==> config.mk <==
export PLATFORM = asap7
export DESIGN_NAME = vfpu_norm_round
export DESIGN_NICKNAME = d
export VERILOG_FILES = /design/src/rtl/vfpu_norm_round.sv
export SDC_FILE = /design/constraint.sdc
export NUM_CORES = 1
export LEC_CHECK = 0
export ABC_CLOCK_PERIOD_IN_PS = 650
export BUFFER_PORTS_ARGS = -buffer_cell BUFx2_ASAP7_75t_R
export CAP_MARGIN = 20
export CORE_ASPECT_RATIO = 2
export CORE_MARGIN = 2
export CORE_UTILIZATION = 50
export CORNER = TC
export DETAILED_ROUTE_END_ITERATION = 7
export PLACE_DENSITY = 0.79
export SYNTH_ARGS = -nofsm -noshare
export SYNTH_HDL_FRONTEND = slang
export SYNTH_SLANG_ARGS = --single-unit
export TNS_END_PERCENT = 5
==> constraint.sdc <==
# times in ps, capacitances in fF
create_clock -name clk_i -period 650 [get_ports clk_i]
set_input_delay 130 -clock clk_i [delete_from_list [all_inputs] [get_ports clk_i]]
set_output_delay 130 -clock clk_i [all_outputs]
set_load 5 [all_outputs]
==> src/rtl/vfpu_norm_round.sv <==
// ---------------------------------------------------------------------------
// vfpu_norm_round
//
// Normalizes an unnormalized 48-bit mantissa product, rounds it to nearest
// even and packs it into an IEEE-754 single-precision word. Two pipeline
// stages with valid/ready handshaking on both sides:
//   S1 : shift the leading one up to bit 47 and rebase the exponent.
//   S2 : round on guard/sticky, handle rounding carry, range-check, pack.
//
// Ports
//   clk_i            clock, rising edge
//   rst_ni           synchronous active-low reset
//   in_valid_i       operand valid
//   in_ready_o       block accepts an operand this cycle
//   mant_i           unnormalized mantissa product (WIDTH bits)
//   exp_i            signed biased exponent, referenced to a leading one at bit 46
//   sign_i           result sign
//   lod_first_one_i  position of the most significant 1 in mant_i
//   lod_no_ones_i    mant_i is all zeros
//   out_valid_o      result valid
//   out_ready_i      downstream accepts the result
//   result_o         packed single-precision result
//   overflow_o       result saturated to infinity
//   underflow_o      result flushed to zero
// ---------------------------------------------------------------------------
module vfpu_norm_round #(
  parameter int WIDTH = 48,
  parameter int EXP_W = 10
) (
  input  logic                    clk_i,
  input  logic                    rst_ni,
  input  logic                    in_valid_i,
  output logic                    in_ready_o,
  input  logic [WIDTH-1:0]        mant_i,
  input  logic signed [EXP_W-1:0] exp_i,
  input  logic                    sign_i,
  input  logic [5:0]              lod_first_one_i,
  input  logic                    lod_no_ones_i,
  output logic                    out_valid_o,
  input  logic                    out_ready_i,
  output logic [31:0]             result_o,
  output logic                    overflow_o,
  output logic                    underflow_o
);

  // One extra bit so exp_i + first_one - 46 (+1 on rounding carry) never wraps.
  localparam int EW = EXP_W + 1;

  localparam logic signed [EW-1:0] EXP_ZERO = '0;
  localparam logic signed [EW-1:0] EXP_ONE  = EW'(1);
  localparam logic signed [EW-1:0] EXP_MAX  = EW'(255);
  localparam logic signed [EW-1:0] EXP_REF  = EW'(46);

  // Stage 1 registers
  logic                 s1_valid;
  logic [WIDTH-1:0]     s1_norm;
  logic signed [EW-1:0] s1_exp;
  logic                 s1_sign;
  logic                 s1_zero;

  // Handshake
  logic s1_adv;

  // Stage 1 combinational
  logic [5:0]           shift_d;
  logic [WIDTH-1:0]     norm_d;
  logic signed [EW-1:0] exp_ext;
  logic signed [EW-1:0] first_ext;
  logic signed [EW-1:0] exp_d;

  // Stage 2 combinational
  logic [23:0]          sig;
  logic                 guard;
  logic                 sticky;
  logic                 round_up;
  logic [24:0]          sig_inc;
  logic [23:0]          sig_fin;
  logic signed [EW-1:0] exp_fin;
  logic [31:0]          result_d;
  logic                 overflow_d;
  logic                 underflow_d;

  // S2 can take a new value when it is empty or its result is leaving;
  // S1 can take a new operand when it is empty or moving into S2.
  assign s1_adv     = !out_valid_o | out_ready_i;
  assign in_ready_o = !s1_valid | s1_adv;

  // Normalize so the leading one sits at bit 47 and rebase the exponent.
  // A first_one above 47 is a don't-care, so the 6-bit wrap is harmless.
  always_comb begin
    shift_d   = 6'd47 - lod_first_one_i;
    norm_d    = mant_i << shift_d;
    exp_ext   = {exp_i[EXP_W-1], exp_i};
    first_ext = {{(EW-6){1'b0}}, lod_first_one_i};
    exp_d     = exp_ext + first_ext - EXP_REF;
  end

  // Round to nearest even, fold any carry back into the exponent, then
  // classify into zero / overflow / underflow / normal.
  always_comb begin
    sig         = s1_norm[47:24];
    guard       = s1_norm[23];
    sticky      = |s1_norm[22:0];
    round_up    = guard & (sticky | s1_norm[24]);
    sig_inc     = {1'b0, sig} + {24'b0, round_up};
    sig_fin     = sig_inc[23:0];
    exp_fin     = s1_exp;
    result_d    = {s1_sign, 31'b0};
    overflow_d  = 1'b0;
    underflow_d = 1'b0;

    if (sig_inc[24]) begin
      sig_fin = 24'h800000;
      exp_fin = s1_exp + EXP_ONE;
    end

    if (s1_zero) begin
      result_d = {s1_sign, 31'b0};
    end else if (exp_fin >= EXP_MAX) begin
      result_d   = {s1_sign, 8'hFF, 23'b0};
      overflow_d = 1'b1;
    end else if (exp_fin <= EXP_ZERO) begin
      result_d    = {s1_sign, 31'b0};
      underflow_d = 1'b1;
    end else begin
      result_d = {s1_sign, exp_fin[7:0], sig_fin[22:0]};
    end
  end

  // Stage valid bits and the output register. Outputs only change when S2
  // advances, so they hold steady while downstream stalls.
  always_ff @(posedge clk_i) begin
    if (!rst_ni) begin
      s1_valid    <= 1'b0;
      out_valid_o <= 1'b0;
      result_o    <= 32'b0;
      overflow_o  <= 1'b0;
      underflow_o <= 1'b0;
    end else begin
      if (in_ready_o) begin
        s1_valid <= in_valid_i;
      end
      if (s1_adv) begin
        out_valid_o <= s1_valid;
        if (s1_valid) begin
          result_o    <= result_d;
          overflow_o  <= overflow_d;
          underflow_o <= underflow_d;
        end
      end
    end
  end

  // S1 payload; qualified by s1_valid, so it needs no reset.
  always_ff @(posedge clk_i) begin
    if (in_ready_o && in_valid_i) begin
      s1_norm <= norm_d;
      s1_exp  <= exp_d;
      s1_sign <= sign_i;
      s1_zero <= lod_no_ones_i;
    end
  end

endmodule
==> asap7_excerpts/config.mk <==
# From asap7/config.mk (excerpt)
# A value set with ?= is a default, which the design's own settings replace.
export DONT_USE_CELLS          = *x1p*_ASAP7* *xp*_ASAP7*
export DONT_USE_CELLS          += SDF* ICG*
export PLACE_DENSITY ?= 0.60
export MIN_ROUTING_LAYER       ?= M2
export MIN_CLK_ROUTING_LAYER   ?= M4
export MAX_ROUTING_LAYER       ?= M7
==> asap7_excerpts/tech.lef <==
# From asap7/lef/asap7_tech_1x_201209.lef (excerpt)
LAYER M2
  TYPE ROUTING ;
  DIRECTION HORIZONTAL ;
  WIDTH 0.018 ;
  PITCH 0.045 0.036 ;
END M2
LAYER M3
  TYPE ROUTING ;
  DIRECTION VERTICAL ;
  PITCH 0.036 ;
  WIDTH 0.018 ;
END M3
LAYER M4
  TYPE ROUTING ;
  DIRECTION HORIZONTAL ;
  PITCH 0.048 ;
  WIDTH 0.024 ;
END M4
LAYER M5
  TYPE ROUTING ;
  DIRECTION VERTICAL ;
  PITCH 0.048 ;
  WIDTH 0.024 ;
END M5
LAYER M6
  TYPE ROUTING ;
  DIRECTION HORIZONTAL ;
  PITCH 0.064 ;
  WIDTH 0.032 ;
END M6
LAYER M7
  TYPE ROUTING ;
  DIRECTION VERTICAL ;
  PITCH 0.064 ;
  WIDTH 0.032 ;
  TYPE ROUTING ;
  DIRECTION VERTICAL ;
END M7
# From asap7/lef/asap7sc7p5t_28_R_1x_220121a.lef (excerpt)
SITE asap7sc7p5t
  CLASS CORE ;
  SIZE 0.054 BY 0.270 ;
END asap7sc7p5t
==> asap7_excerpts/setRC.tcl <==
# From asap7/setRC.tcl (excerpt)
# kohm/um and fF/um, for estimates until the routed wires are extracted.
set_layer_rc -layer M2 -resistance 4.62311E-02 -capacitance 1.84542E-01
set_layer_rc -layer M3 -resistance 3.63251E-02 -capacitance 1.53955E-01
set_layer_rc -layer M4 -resistance 2.03083E-02 -capacitance 1.89434E-01
set_layer_rc -layer M5 -resistance 1.93005E-02 -capacitance 1.71593E-01
set_layer_rc -layer M6 -resistance 1.18619E-02 -capacitance 1.76146E-01
set_layer_rc -layer M7 -resistance 1.25311E-02 -capacitance 1.47030E-01
set_wire_rc -signal -resistance 3.23151E-02 -capacitance 1.73323E-01
set_wire_rc -clock -resistance 5.13971E-02 -capacitance 1.44549E-01
==> asap7_excerpts/cells.lib <==
/* Parts of the Liberty data used for synthesis and timing (excerpt, values as in the source). It
   holds, for a selection of cell families, the type with the most total area after synthesis of the
   first run. It also covers part of the worst setup path after synthesis of the first run. Some of
   that path's arcs have their delay table, in full. Of an arc's conditions, only those that set its
   delay on the path are kept. All files have the units and conditions of the first. Everything else
   is left out. */
/* asap7/lib/NLDM/asap7sc7p5t_AO_RVT_TT_nldm_211120.lib.gz */
library (asap7sc7p5t_AO_RVT_TT_nldm_211120) {
  delay_model : table_lookup;
  capacitive_load_unit (1,ff);
  leakage_power_unit : "1pW";
  time_unit : "1ps";
  voltage_unit : "1V";
  input_threshold_pct_fall : 50;
  input_threshold_pct_rise : 50;
  nom_temperature : 25;
  nom_voltage : 0.7;
  output_threshold_pct_fall : 50;
  output_threshold_pct_rise : 50;
  slew_lower_threshold_pct_fall : 10;
  slew_lower_threshold_pct_rise : 10;
  slew_upper_threshold_pct_fall : 90;
  slew_upper_threshold_pct_rise : 90;
  operating_conditions (PVT_0P7V_25C) {
    process : 1;
    temperature : 25;
    voltage : 0.7;
  }
  lu_table_template (delay_template_7x7_x1) {
    variable_1 : input_net_transition;
    variable_2 : total_output_net_capacitance;
  }
  cell (AO22x1_ASAP7_75t_R) {
    area : 0.13122;
    pin (Y) {
      direction : output;
      function : "(A1 * A2) + (B1 * B2)";
      timing () {
        related_pin : "B1";
        timing_sense : positive_unate;
        timing_type : combinational;
        when : "(!A1 * A2 * B2)";
        cell_fall (delay_template_7x7_x1) {
          index_1 ("5, 10, 20, 40, 80, 160, 320");
          index_2 ("0.72, 1.44, 2.88, 5.76, 11.52, 23.04, 46.08");
          values ( \
            "24.7831, 28.0948, 33.6688, 43.6083, 62.5568, 100.002, 174.693", \
            "26.1323, 29.4411, 35.0247, 44.967, 63.92, 101.367, 176.058", \
            "29.4518, 32.7635, 38.3066, 48.2587, 67.2182, 104.662, 179.353", \
            "35.6188, 38.9376, 44.5293, 54.5257, 73.4586, 110.916, 185.612", \
            "45.0064, 48.4855, 54.3224, 64.4016, 83.5159, 120.996, 195.677", \
            "57.9594, 61.7318, 67.4731, 77.948, 97.0213, 134.672, 209.447", \
            "75.7408, 79.9877, 86.4638, 96.9682, 116.066, 153.522, 228.476" \
          );
        }
      }
    }
    pin (A1) {
      direction : input;
      capacitance : 0.373286;
    }
    pin (A2) {
      direction : input;
      capacitance : 0.408576;
    }
    pin (B1) {
      direction : input;
      capacitance : 0.396932;
    }
    pin (B2) {
      direction : input;
      capacitance : 0.423442;
    }
  }
}
/* asap7/lib/NLDM/asap7sc7p5t_OA_RVT_TT_nldm_211120.lib.gz */
library (asap7sc7p5t_OA_RVT_TT_nldm_211120) {
  cell (OA211x2_ASAP7_75t_R) {
    area : 0.11664;
    leakage_power () {
      value : 158.446;
    }
    pin (Y) {
      direction : output;
      function : "(A1 * B * C) + (A2 * B * C)";
    }
    pin (A1) {
      direction : input;
      capacitance : 0.488092;
    }
    pin (A2) {
      direction : input;
      capacitance : 0.516908;
    }
    pin (B) {
      direction : input;
      capacitance : 0.393812;
    }
    pin (C) {
      direction : input;
      capacitance : 0.404454;
    }
  }
}
/* asap7/lib/NLDM/asap7sc7p5t_SEQ_RVT_TT_nldm_220123.lib */
library (asap7sc7p5t_SEQ_RVT_TT_nldm_220123) {
  cell (DFFHQNx1_ASAP7_75t_R) {
    area : 0.2916;
    leakage_power () {
      value : 229.737;
    }
    pin (QN) {
      direction : output;
      function : "IQN";
    }
    pin (CLK) {
      direction : input;
      capacitance : 0.474736;
    }
    pin (D) {
      direction : input;
      capacitance : 0.558822;
    }
    ff (IQN,IQNN) {
      clocked_on : "CLK";
      next_state : "!D";
    }
  }
}
/* asap7/lib/NLDM/asap7sc7p5t_SIMPLE_RVT_TT_nldm_211120.lib.gz */
library (asap7sc7p5t_SIMPLE_RVT_TT_nldm_211120) {
  lu_table_template (delay_template_7x7_x1) {
    variable_1 : input_net_transition;
    variable_2 : total_output_net_capacitance;
  }
  cell (FAx1_ASAP7_75t_R) {
    area : 0.20412;
    pin (CON) {
      direction : output;
      function : "(!A * !B) + (!A * !CI) + (!B * !CI)";
      timing () {
        related_pin : "CI";
        timing_sense : negative_unate;
        timing_type : combinational;
        when : "(A * !B)";
        cell_fall (delay_template_7x7_x1) {
          index_1 ("5, 10, 20, 40, 80, 160, 320");
          index_2 ("0.72, 1.44, 2.88, 5.76, 11.52, 23.04, 46.08");
          values ( \
            "14.1164, 18.3907, 26.7797, 43.4338, 76.6163, 142.876, 275.386", \
            "15.781, 20.0678, 28.4641, 45.1133, 78.242, 144.532, 277.067", \
            "18.8853, 23.1991, 31.6901, 48.2413, 81.5051, 147.708, 280.161", \
            "24.4416, 29.6789, 38.1638, 54.9147, 88.1026, 154.165, 286.558", \
            "31.9266, 38.7484, 50.0536, 68.5818, 101.608, 168.002, 300.428", \
            "41.321, 50.6733, 65.5858, 90.7151, 128.481, 194.464, 326.891", \
            "53.2781, 65.7191, 86.0098, 119.375, 171.071, 249.173, 382.006" \
          );
        }
      }
    }
    pin (SN) {
      direction : output;
      function : "(A * B * !CI) + (A * !B * CI) + (!A * B * CI) + (!A * !B * !CI)";
    }
    pin (A) {
      direction : input;
      capacitance : 1.82696;
    }
    pin (B) {
      direction : input;
      capacitance : 1.99671;
    }
    pin (CI) {
      direction : input;
      capacitance : 1.49446;
    }
  }
  cell (NAND2x1_ASAP7_75t_R) {
    area : 0.08748;
    leakage_power () {
      value : 91.2355;
    }
    pin (Y) {
      direction : output;
      function : "(!A) + (!B)";
    }
    pin (A) {
      direction : input;
      capacitance : 0.990183;
    }
    pin (B) {
      direction : input;
      capacitance : 0.990331;
    }
  }
  cell (OR3x1_ASAP7_75t_R) {
    area : 0.08748;
    leakage_power () {
      value : 98.7865;
    }
    pin (Y) {
      direction : output;
      function : "(A) + (B) + (C)";
    }
    pin (A) {
      direction : input;
      capacitance : 0.591509;
    }
    pin (B) {
      direction : input;
      capacitance : 0.553062;
    }
    pin (C) {
      direction : input;
      capacitance : 0.553348;
    }
  }
  cell (XOR2x2_ASAP7_75t_R) {
    area : 0.16038;
    pin (Y) {
      direction : output;
      function : "(A * !B) + (!A * B)";
      timing () {
        related_pin : "B";
        timing_sense : negative_unate;
        timing_type : combinational;
        when : "A";
        cell_rise (delay_template_7x7_x1) {
          index_1 ("5, 10, 20, 40, 80, 160, 320");
          index_2 ("1.44, 2.88, 5.76, 11.52, 23.04, 46.08, 92.16");
          values ( \
            "32.5345, 36.3248, 42.84, 54.7157, 77.7193, 123.356, 214.509", \
            "34.2749, 38.0655, 44.5554, 56.4433, 79.4343, 125.095, 216.234", \
            "37.7394, 41.5295, 48.0387, 59.902, 82.9035, 128.555, 219.702", \
            "43.6157, 47.4716, 53.9766, 65.8144, 88.7999, 134.452, 225.6", \
            "52.0016, 55.7896, 62.2897, 74.1808, 97.1982, 142.854, 233.986", \
            "63.9462, 67.7605, 74.2719, 86.1931, 109.219, 154.952, 246.014", \
            "81.2097, 85.0174, 91.5746, 103.507, 126.559, 172.199, 263.328" \
          );
        }
      }
    }
    pin (A) {
      direction : input;
      capacitance : 0.920837;
    }
    pin (B) {
      direction : input;
      capacitance : 0.972031;
    }
  }
}
-- The excerpt's cells in the synthesized netlist of the first run
- instances and area (library cell ; count ; total area (um^2)):
    DFFHQNx1 ; 97 ; 28.285
    OA211x2 ; 89 ; 10.381
    OR3x1 ; 76 ; 6.648
    NAND2x1 ; 63 ; 5.511
    AO22x1 ; 18 ; 2.362
    XOR2x2 ; 14 ; 2.245
    FAx1 ; 4 ; 0.816
    types not in the excerpt (26) ; 607 ; 55.156
    total ; 968 ; 111.406

-- Worst setup path after synthesis of the first run, arc by arc
No wires, ideal clock.
- path type: input -> register
- input arrival: 130.0 ps
- arc by arc (library cell ; arc ; transitions ; input transition (ps) ; fanout ; load capacitance (fF) ; cell delay (ps)):
    BUFx2 ; A->Y ; fall->fall ; 0.0 ; 9 ; 5.31 ; 24.3
    BUFx2 ; A->Y ; fall->fall ; 22.2 ; 10 ; 7.86 ; 36.3
    BUFx2 ; A->Y ; fall->fall ; 30.6 ; 10 ; 4.93 ; 34.1
    BUFx2 ; A->Y ; fall->fall ; 21.3 ; 10 ; 5.40 ; 31.8
    AND2x2 ; B->Y ; fall->fall ; 22.6 ; 2 ; 1.54 ; 25.4
    AND2x2 ; B->Y ; fall->fall ; 10.4 ; 2 ; 2.05 ; 22.1
    FAx1 ; CI->CON ; fall->rise ; 12.0 ; 3 ; 3.45 ; 42.4
    NOR2x1 ; A->Y ; rise->fall ; 78.3 ; 2 ; 1.16 ; 27.2
    OA21x2 ; A2->Y ; fall->fall ; 27.7 ; 1 ; 0.57 ; 28.5
    AO21x1 ; B->Y ; fall->fall ; 8.8 ; 1 ; 0.39 ; 20.4
    AO22x1 ; B1->Y ; fall->fall ; 7.8 ; 1 ; 1.49 ; 29.1
    FAx1 ; CI->CON ; fall->rise ; 16.3 ; 4 ; 3.29 ; 42.5
    FAx1 ; CI->CON ; rise->fall ; 75.7 ; 3 ; 2.53 ; 46.1
    AND4x1 ; D->Y ; fall->fall ; 56.5 ; 1 ; 0.57 ; 30.0
    AO21x1 ; B->Y ; fall->fall ; 8.9 ; 1 ; 0.96 ; 22.8
    XOR2x2 ; B->Y ; fall->rise ; 11.5 ; 1 ; 0.57 ; 32.5
    AO21x1 ; A2->Y ; rise->rise ; 9.0 ; 1 ; 0.56 ; 17.3
- arrival: 642.8 ps
- required time: 630.0 ps
- slack: -12.9 ps

==> results of run 1 <==
state kept, by name, summed over array words and instances (netlist names):
name	flops
s1_norm	48
out_valid_o	1
s1_zero	1
result_o	32
s1_valid	1
overflow_o	1
underflow_o	1
s1_exp	11
s1_sign	1
power by group through the flow:
stage                     combinational, µW  sequential, µW  clock [µW]
final                                   176             215         117
after global routing                    183             217         122
after CTS                               175             215         117
after detailed placement                175             223           0
after global placement                  174             222           0
after floorplan                         154             217           0
layer usage:
| layer | vias up | wire, µm | GRT usage [%] |
|---|---|---|---|
| M2 | 4757 | 803 | 14.3 |
| M5 | 0 | 137 | 3.39 |
| M3 | 454 | 1490 | 20.0 |
| M1 | 3562 | - | - |
| M6 | 0 | 0 | 0 |
| M4 | 78 | 198 | 2.36 |
| M7 | - | 0 | 0 |
logic make-up after synthesis:
logic type	Yosys count
flip-flops	97
adder cells (fa/ha/maj)	4
XOR/XNOR	31
AND/OR/NAND/NOR	280
buffers and inverters	195
AO/OA/AOI/OAI	361
layout make-up:
| cell class | count | area share, % |
|---|---|---|
| Multi-Input combinational cell | 676 | 59.6 |
| Sequential cell | 97 | 23.3 |
| Timing Repair Buffer | 117 | 7.24 |
| Inverter | 118 | 4.26 |
| Tap cell | 154 | 3.71 |
| Clock buffer | 13 | 1.48 |
| Clock inverter | 3 | 0.421 |
through the flow:
step                      utilization, %  cell area [µm²]
final                               55.6              121
after global routing                55.6              121
after CTS                           55.6              121
after detailed placement            54.6              119
after global placement              54.6              119
after floorplan                        -              111
worst max path at each step:
stage | slack [ps] | end
after CTS | 124 | result_o[12]$_SDFFE_PN0P_
final | 121 | result_o[17]$_SDFFE_PN0P_
after floorplan | 3 | s1_exp[9]$_DFFE_PP_
after global routing | 109 | result_o[17]$_SDFFE_PN0P_
after global placement | 74 | s1_exp[9]$_DFFE_PP_
after detailed placement | 69 | s1_exp[9]$_DFFE_PP_
cells in the mapped netlist (3+ instances only):
library cell | instances | area [µm²]
OAI22x1 | 7 | 1.02
BUFx2 | 73 | 5.32
FAx1 | 4 | 0.816
NOR2x1 | 18 | 1.57
DFFHQNx1 | 97 | 28.3
OA21x2 | 69 | 7.04
AND4x1 | 5 | 0.510
OAI21x1 | 25 | 2.92
AOI211x1 | 6 | 1.05
AO221x1 | 20 | 2.92
OA211x2 | 89 | 10.4
AO32x1 | 35 | 4.08
INVx1 | 118 | 5.16
XNOR2x2 | 17 | 2.73
XOR2x2 | 14 | 2.25
OR4x1 | 10 | 1.02
NAND3x1 | 3 | 0.481
AO22x1 | 18 | 2.36
AND3x1 | 29 | 2.54
AO21x1 | 54 | 4.72
AND5x1 | 3 | 0.350
AOI21x1 | 33 | 3.85
OR2x2 | 25 | 2.19
NAND2x1 | 63 | 5.51
OR5x1 | 3 | 0.350
AND2x2 | 44 | 3.85
OR3x1 | 76 | 6.65
==> summary.md, run 1 <==
| Metric | Value |
|---|---|
| Row count | `77` |
| Total power | `about 510 µW` |
| Number of global-route vias before repair | `~8k` |
| R2R Setup Slk | `about 120 ps` |
| First-pass GRT wire length | `around 4000 µm` |
| Setup crit start | `s1_norm[25]$_SDFFCE_PP0P_` |
| Diode count | `0` |
| Die Width | `around 15 µm` |
| Hold Crit Depth | `1` |
| Commonest cells after routing, fill and taps aside | `INVx1 (118), BUFx2 (104), DFFHQNx1 (97)` |
| Synth-to-layout area growth | `8.78%` |
| DR vias/cell | `7.51` |
| Final ANT Viol Nets | `0` |
| Reg-to-reg endpoint | `result_o[17]$_SDFFE_PN0P_` |
| Routability cong. | `0.586` |
| Synth Register Bits | `97` |
| Grt ovf | `0` |
| Syn_area_per_cell | `between 0.1 and 0.15 µm²` |
| Fin. max-slew vios | `0` |
| Yosys warning total | `1` |
| Unrepaired setup endpoints after global routing | `false` |
| Filler-free cell count of the finished design | `1178` |
| Worst Setup End Kind | `flip-flop` |
| Clock buffer depth | `2` |
| Post-CTS setup buffer count | `0` |
| Die area | `365 µm²` |
| Slowest cell on the critical path | `OR5x1` |
| Fin Setup TNS | `0 ps` |
| Max Cap Viol | `0` |
| Num ports | `about 110` |
| Setup Skew | `~5 ps` |
| Sequential share of the synthesized area | `between 20% and 30%` |
| Share of cells above drive strength 1 | `around 39%` |
| Sw frac | `roughly 33%` |
| WL final | `roughly 2600 µm` |
| Reg2reg start | `s1_norm[25]$_SDFFCE_PP0P_` |
| Most Frequent Cell on Critical Path | `OR5x1` |
| Final Hold Fails | `0` |
| Ys async rst share | `0%` |
| Post-synthesis xor/xnor area fraction | `under 10%` |
| Fill cells | `approximately 1.2k` |
| TritonCTS clock tree | `done` |
| Comb pwr share | `between 30% and 40%` |
| Sequential cell area | `between 20 and 30 µm²` |
| Net Count, Synth | `1042` |
| Worst R2R Path Depth | `9` |
| CTS HTree Levels | `3` |
| WL/cell | `about 2.2 µm` |
| Clk network pwr share | `23.0%` |
| Total CTS buffers | `9` |
| Final setup viols | `0` |
| Compound-cell area share of the yosys netlist | `between 30% and 40%` |
| Root Driver | `BUFx4` |
| Starting Density | `51.2%` |
| FMAX | `between 1.5 and 2 GHz` |
| Clock Latency Late Sink | `roughly 67 ps` |
| Gr usage total | `roughly 8.4%` |
| Die Ht | `25.1 µm` |
| Commonest non-fill, non-tap cell in the layout | `INVx1` |
| Dpl ws | `a little under 70 ps` |
| Worst vdd ir | `0.00237 V` |
| Pin count of the biggest net entering global routing | `between 100 and 150` |
| Largest family of logic cells by synthesized area | `compound AO/OA/AOI/OAI gates` |
| Min-delay worst type | `reg -> reg` |
| Post-route setup slack | `121 ps` |
| Via Count | `between 8k and 9k` |
| Power density over cell area | `about 4200 mW/mm²` |
| Syn Inst Count | `~970` |
| Post-Syn Area | `around 110 µm²` |
| TritonRoute pass-1 iters | `4` |
| Critical Path Fanout Max | `21` |
| WP depth | `9` |
| WP data arrival | `a little under 600 ps` |
| Lkg Pwr | `0.0951 µW` |
| Slew @ Worst Pin | `about 230 ps` |
| Clock Pin Slew Worst Setup and Hold Paths | `about 30 ps` |
| Remaining DRCs | `0` |
| Setup crit start kind | `flip-flop` |
| Period utilization | `roughly four fifths` |
| Clock sink count | `97` |
| Critical Path RT | `approximately 700 ps` |
| Hold slack | `approximately 52 ps` |
| Placed Cells incl. Taps | `around 1.2k` |
| WS Path Type | `reg -> reg` |
| Slew margin rel. | `between 20 and 30%` |
| Crit-path max cell delay | `78 ps` |
| Core Footprint | `218 µm²` |
| CTS Hold Buffers Added | `0` |
| PortBufs | `roughly 110` |
| Post_cts resized | `0` |
| Switching pwr | `167 µW` |
| CP bufs+invs | `1` |
| Multi-input gate area | `approximately 72 µm²` |
| Top_reg_cell synth | `DFFHQNx1` |
| Worst Hold Launch | `s1_norm[6]$_SDFFCE_PP0P_` |
| Status | `completed` |
| Post-DP HPWL | `between 2000 and 2500 µm` |
| Hold endpoint | `s1_norm[6]$_SDFFCE_PP0P_` |
| Synthesized-area fraction occupied by adder cells | `less than 1%` |
| Sequential power share | `around 42%` |
| Synth unique cells | `33` |
| Delay-heaviest family, CP | `simple AND/OR/NAND/NOR gates` |
| Simple logic cell fraction of the synthesized area | `between 20% and 30%` |
| Initial DRC Count | `between 200 and 300` |
| Minimum clock period | `about 530 ps` |
| CP cell instances | `OR5x1, OR5x1, OR3x1, BUFx3, OR4x1, XNOR2x2, AND2x2, AND4x2, AO32x1` |
| Pint | `roughly 340 µW` |
| Nets@finish | `1093` |
Power figures use the tool's default switching activity.
==> inputs of run 2 (changes only) <==
ABC_CLOCK_PERIOD_IN_PS = 550   (was 650)
PLACE_DENSITY = 0.76   (was 0.79)
clock period = 550 ps   (was 650 ps; I/O delays follow)
==> run 2 against run 1 <==
  * Design area grew 0.26%
  * Via count barely moved
  * Clock skew fell by 0.43 ps
  * Sequential power rose by 18%
  * Total power up 14%
  * Register-to-register slack got worse by 51 ps
  * Global-route usage down 0.12 points
  * Highest routed layer unchanged
==> summary.md, run 2 (synthesis gave the netlist of run 1 again) <==
| Metric | Value |
|---|---|
| Fill cells | `1245` |
| Slowest cell on the critical path | `DFFHQNx1` |
| Number of flip-flops in the largest register | `48` |
| Total CTS buffers | `9` |
| Status | `completed` |
| Critical Path RT | `approximately 600 ps` |
| PortBufs | `around 110` |
| Clock Latency Late Sink | `about 67 ps` |
| Share of cells above drive strength 1 | `between 30% and 40%` |
| Slew @ Worst Pin | `approximately 170 ps` |
| TritonCTS clock tree | `done` |
| Grt ovf | `0` |
| Diode count | `0` |
| CTS Hold Buffers Added | `0` |
| Pin count of the biggest net entering global routing | `66` |
| Fin. max-slew vios | `0` |
| Final Hold Fails | `0` |
| TritonRoute pass-1 iters | `4` |
| Sequential cell area | `between 20 and 30 µm²` |
| Max Cap Viol | `0` |
| Post-route setup slack | `between 60 and 70 ps` |
| Number of global-route vias before repair | `between 7k and 8k` |
| CP cell instances | `OR5x1, OR5x1, OR3x1, BUFx3, OAI21x1, AO21x1, OR4x1, AND4x2, AO32x1` |
| WL final | `approximately 2600 µm` |
| WS Path Type | `reg -> reg` |
| WL/cell | `approximately 2.2 µm` |
| Dpl ws | `about 22 ps` |
| Core Footprint | `218 µm²` |
| Num ports | `106` |
| CTS HTree Levels | `3` |
| Initial DRC Count | `a little under 200` |
| Top flop regs | `s1_norm x48, result_o x32, s1_exp x11` |
| Final ANT Viol Nets | `0` |
| DR vias/cell | `between 7 and 8` |
| First-pass GRT wire length | `between 3000 and 4000 µm` |
| Lkg Pwr | `around 0.095 µW` |
| Remaining DRCs | `0` |
| Routability cong. | `around 0.57` |
| Slew margin rel. | `45.6%` |
| Critical Path Fanout Max | `21` |
| Clock sink count | `between 90 and 100` |
| Gr usage total | `under 10%` |
| Commonest cells after routing, fill and taps aside | `INVx1 (118), BUFx2 (106), DFFHQNx1 (97)` |
| Worst vdd ir | `approximately 0.0029 V` |
| Multi-input gate area | `about 72 µm²` |
| Die Ht | `~25 µm` |
| Commonest non-fill, non-tap cell in the layout | `INVx1` |
| Via Count | `between 8k and 9k` |
| Root Driver | `BUFx4` |
| Post-DP HPWL | `between 2000 and 2500 µm` |
| Setup crit start kind | `flip-flop` |
| Nets@finish | `1099` |
| Crit-path max cell delay | `75 ps` |
| Unrepaired setup endpoints after global routing | `false` |
| Post_cts resized | `0` |
| WP data arrival | `roughly 530 ps` |
| CP bufs+invs | `1` |
| Post-CTS setup buffer count | `0` |
| Row count | `77` |
| Starting Density | `51.2%` |
| Final setup viols | `0` |
| Delay-heaviest family, CP | `simple AND/OR/NAND/NOR gates` |
| Die Width | `approximately 15 µm` |
| Setup Skew | `roughly 4.7 ps` |
| Power density over cell area | `4760 mW/mm²` |
| Clock buffer depth | `2` |
| Min-delay worst type | `reg -> reg` |
| Die area | `365 µm²` |
| R2R Setup Slk | `~70 ps` |
| Finished Core Util | `a little under three fifths` |
| Worst Setup End Kind | `flip-flop` |
| Synth-to-layout area growth | `9.07%` |
| Biggest register | `s1_norm` |
| FMAX | `2.08 GHz` |
| Clock Pin Slew Worst Setup and Hold Paths | `28 ps` |
| Period utilization | `between 80 and 90%` |
| Fin Setup TNS | `0 ps` |
| Most Frequent Cell on Critical Path | `OR5x1` |
| Minimum clock period | `480 ps` |
==> run 2: changes by cell type in the layout (fill, tap and decap cells not counted), moves of 2 or more <==
cell	before	now
BUFx3	12	16
BUFx6f	1	3
AND2x2	44	42
AND2x4	0	2
BUFx2	104	106
==> run 2: layer usage <==
layer	routed length [µm]	track usage (%)
M3	1460	19.8
M2	817	14.3
M6	0	0
M4	167	2.30
M7	0	0
M5	110	2.92
==> run 2: path summary, 6_finish.rpt <==
| kind | cells past startpoint | to | startpoint |
|---|---|---|---|
| worst max-delay path | 9 | result_o[16]$_SDFFE_PN0P_ | s1_norm[23]$_SDFFCE_PP0P_ |
| worst min-delay path | 1 | s1_norm[20]$_SDFFCE_PP0P_ | s1_norm[20]$_SDFFCE_PP0P_ |
| worst max register to register | 9 | result_o[16]$_SDFFE_PN0P_ | s1_norm[23]$_SDFFCE_PP0P_ |
| worst min register to register | 1 | s1_norm[20]$_SDFFCE_PP0P_ | s1_norm[20]$_SDFFCE_PP0P_ |
==> run 2: cell type report <==
cell class	count	share of cell area (%)
clock inverter	3	0.384
clock buffer	13	1.14
inverter	118	4.25
timing repair buffer	123	7.75
sequential	97	23.3
tap	154	3.70
multi-input combinational	676	59.5
==> run 2: report_power, final <==
| group | total [µW] | internal, µW | switching [µW] |
|---|---|---|---|
| Combinational | 209 | 106 | 103 |
| Clock | 115 | 46.8 | 68.5 |
| Sequential | 254 | 233 | 20.6 |
==> run 2: per-stage QoR <==
step / total power [µW] / hold slack (ps) / cell area, µm² / cells
2_1_floorplan: 442 / 49.9 / 113 / 968
3_3_place_gp: 470 / 51.3 / 120 / 1168
3_5_place_dp: 472 / 51.9 / 120 / 1168
4_1_cts: 579 / 51.5 / 122 / 1184
5_1_grt: 596 / 53.1 / 122 / 1184
6_report: 579 / 51.6 / 122 / 1184
==> inputs of run 3 (changes only) <==
CORE_UTILIZATION = 53   (was 50)
PLACE_DENSITY = 0.79   (was 0.76)
==> run 3 against run 2 <==
  * Wire length shrank 3.1%
  * Core utilization grew 3.7 points
  * Largest cell class unchanged
  * Sequential share of layout area shrank 0.15 points
  * Critical endpoint is now result_o[0]$_SDFFE_PN0P_
  * Register-to-register slack gained 4 ps
  * Combinational power is essentially flat
  * Non-clock buffer count shrank 2
  * Design area grew 0.64%
  * First-iteration DRC count grew 6.1%
  * Die area shrank 4.4%
  * Via count shrank 0.16%
==> summary.md, run 3 (synthesis gave the netlist of run 1 again) <==
| Metric | Value |
|---|---|
| Setup Skew | `roughly 5.2 ps` |
| TritonCTS clock tree | `done` |
| Crit path to | `result_o[0]$_SDFFE_PN0P_` |
| Critical Path Fanout Max | `21` |
| Initial DRC Count | `around 210` |
| Switching pwr | `196 µW` |
| Core Footprint | `a little over 200 µm²` |
| Min-delay worst type | `reg -> reg` |
| Finished Core Util | `59.5%` |
| Sequential power share | `40.1%` |
| Hold slack | `about 51 ps` |
| Diode count | `0` |
| WP data arrival | `between 500 and 600 ps` |
| DR vias/cell | `between 7 and 8` |
| Worst Setup End Kind | `flip-flop` |
| FMAX | `2.10 GHz` |
| Top flop regs | `s1_norm x48, result_o x32, s1_exp x11` |
| Most Frequent Cell on Critical Path | `OR5x1` |
| Grt ovf | `0` |
| WP depth | `9` |
| First-pass GRT wire length | `around 3800 µm` |
| CP cell instances | `OR5x1, OR5x1, OR3x1, BUFx3, OAI21x1, AO21x1, OR4x1, AND4x2, AO32x1` |
| PortBufs | `around 110` |
| Row count | `75` |
| Critical Path RT | `a little over 600 ps` |
| Unrepaired setup endpoints after global routing | `false` |
| Clock buffer depth | `2` |
| Die area | `about 350 µm²` |
| Final ANT Viol Nets | `0` |
| Via Count | `around 8.8k` |
| Gr usage total | `under 10%` |
| Commonest cells after routing, fill and taps aside | `INVx1 (118), BUFx2 (104), DFFHQNx1 (97)` |
| Final setup viols | `0` |
| Sw frac | `between 30 and 40%` |
| Clock Pin Slew Worst Setup and Hold Paths | `31 ps` |
| Synth-to-layout area growth | `9.76%` |
| Comb pwr share | `33.1%` |
| Clk network pwr share | `26.8%` |
| Biggest register | `s1_norm` |
| Slowest cell on the critical path | `DFFHQNx1` |
| Nets@finish | `1097` |
| Pin count of the biggest net entering global routing | `~130` |
| Post-CTS setup buffer count | `0` |
| Period utilization | `86.6%` |
| Starting Density | `a little over half` |
| Root Driver | `BUFx4` |
| Reg-to-reg endpoint | `result_o[0]$_SDFFE_PN0P_` |
| Total power | `roughly 630 µW` |
| WS Path Type | `reg -> reg` |
| Lkg Pwr | `just under 0.1 µW` |
| Worst R2R Path Depth | `9` |
| Minimum clock period | `around 480 ps` |
| TritonRoute pass-1 iters | `4` |
| Power density over cell area | `approximately 5200 mW/mm²` |
| Fin. max-slew vios | `0` |
| Die Ht | `approximately 25 µm` |
| CTS Hold Buffers Added | `0` |
| Clock sink count | `a little under 100` |
| Multi-input gate area | `roughly 72 µm²` |
| Max Cap Viol | `0` |
| Post-DP HPWL | `around 2100 µm` |
| Number of global-route vias before repair | `around 7.9k` |
| Status | `completed` |
| Delay-heaviest family, CP | `simple AND/OR/NAND/NOR gates` |
| Routability cong. | `about 0.57` |
| Remaining DRCs | `0` |
| Slew @ Worst Pin | `roughly 200 ps` |
| R2R Setup Slk | `between 70 and 80 ps` |
| Die Width | `14.3 µm` |
| WL/cell | `around 2.1 µm` |
| Slew margin rel. | `37.4%` |
| Fill cells | `1139` |
| Setup crit start kind | `flip-flop` |
| WL final | `2480 µm` |
| Worst vdd ir | `~0.0041 V` |
| Total CTS buffers | `9` |
| Sequential cell area | `~28 µm²` |
| Setup crit start | `s1_norm[25]$_SDFFCE_PP0P_` |
| Share of cells above drive strength 1 | `about two fifths` |
| Post_cts resized | `0` |
| Clock Latency Late Sink | `roughly 70 ps` |
| CP bufs+invs | `1` |
| Num ports | `between 100 and 150` |
| CTS HTree Levels | `3` |
| Reg2reg start | `s1_norm[25]$_SDFFCE_PP0P_` |
| Pint | `between 400 and 500 µW` |
| Final Hold Fails | `0` |
| Number of flip-flops in the largest register | `48` |
| Crit-path max cell delay | `72 ps` |
| Commonest non-fill, non-tap cell in the layout | `INVx1` |
[run 3: changes by cell type in the layout (fill, tap and decap cells not counted), sizes merged]
cell | before | now
BUF | 136 | 135
CKINVDC | 1 | 0
[run 3: through the flow]
| step | setup WS [ps] | setup TNS [ps] | cells | instance area [µm²] |
|---|---|---|---|---|
| floorplan | -15.6 | -21.4 | 968 | 113 |
| CTS | 74.1 | 0 | 1178 | 122 |
| finish | 73.4 | 0 | 1178 | 122 |
| global route | 57.9 | 0 | 1178 | 122 |
| global placement | 29.3 | 0 | 1162 | 120 |
| detailed placement | 21.9 | 0 | 1162 | 120 |
[run 3: area by class of cell]
| type | count | share of cell area (%) |
|---|---|---|
| sequential | 97 | 23.1 |
| tap | 150 | 3.58 |
| clock buffer | 14 | 2.09 |
| multi-input combinational | 676 | 59.1 |
| inverter | 118 | 4.22 |
| clock inverter | 2 | 0.155 |
| timing repair buffer | 121 | 7.70 |
[run 3: routing by layer]
layer	GRT usage (%)	vias up	wire length, µm	part of all wire [%]
M1	-	3570	-	-
M2	14.4	4723	796	32
M3	19.7	469	1380	56
M4	2.35	74	181	7.3
M5	3.19	0	125	5.0
M6	0	0	0	0
M7	0	-	0	0
[run 3: worst min path at each step]
stage / start / endpoint / depth (start not counted) / slack [ps]
after floorplan: s1_norm[4]$_SDFFCE_PP0P_ / s1_norm[4]$_SDFFCE_PP0P_ / 1 / 50
after global placement: s1_norm[6]$_SDFFCE_PP0P_ / s1_norm[6]$_SDFFCE_PP0P_ / 1 / 51
after detailed placement: s1_norm[14]$_SDFFCE_PP0P_ / s1_norm[14]$_SDFFCE_PP0P_ / 1 / 52
after CTS: s1_norm[14]$_SDFFCE_PP0P_ / s1_norm[14]$_SDFFCE_PP0P_ / 1 / 51
after global routing: s1_norm[14]$_SDFFCE_PP0P_ / s1_norm[14]$_SDFFCE_PP0P_ / 1 / 52
final: s1_norm[6]$_SDFFCE_PP0P_ / s1_norm[6]$_SDFFCE_PP0P_ / 1 / 51
[run 3: power groups by stage]
stage	Sequential (µW)	Combinational [µW]	Clock (µW)
3_3_place_gp	262	207	0
2_1_floorplan	257	186	0
6_report	254	209	169
3_5_place_dp	263	208	0
5_1_grt	255	219	176
4_1_cts	254	209	169
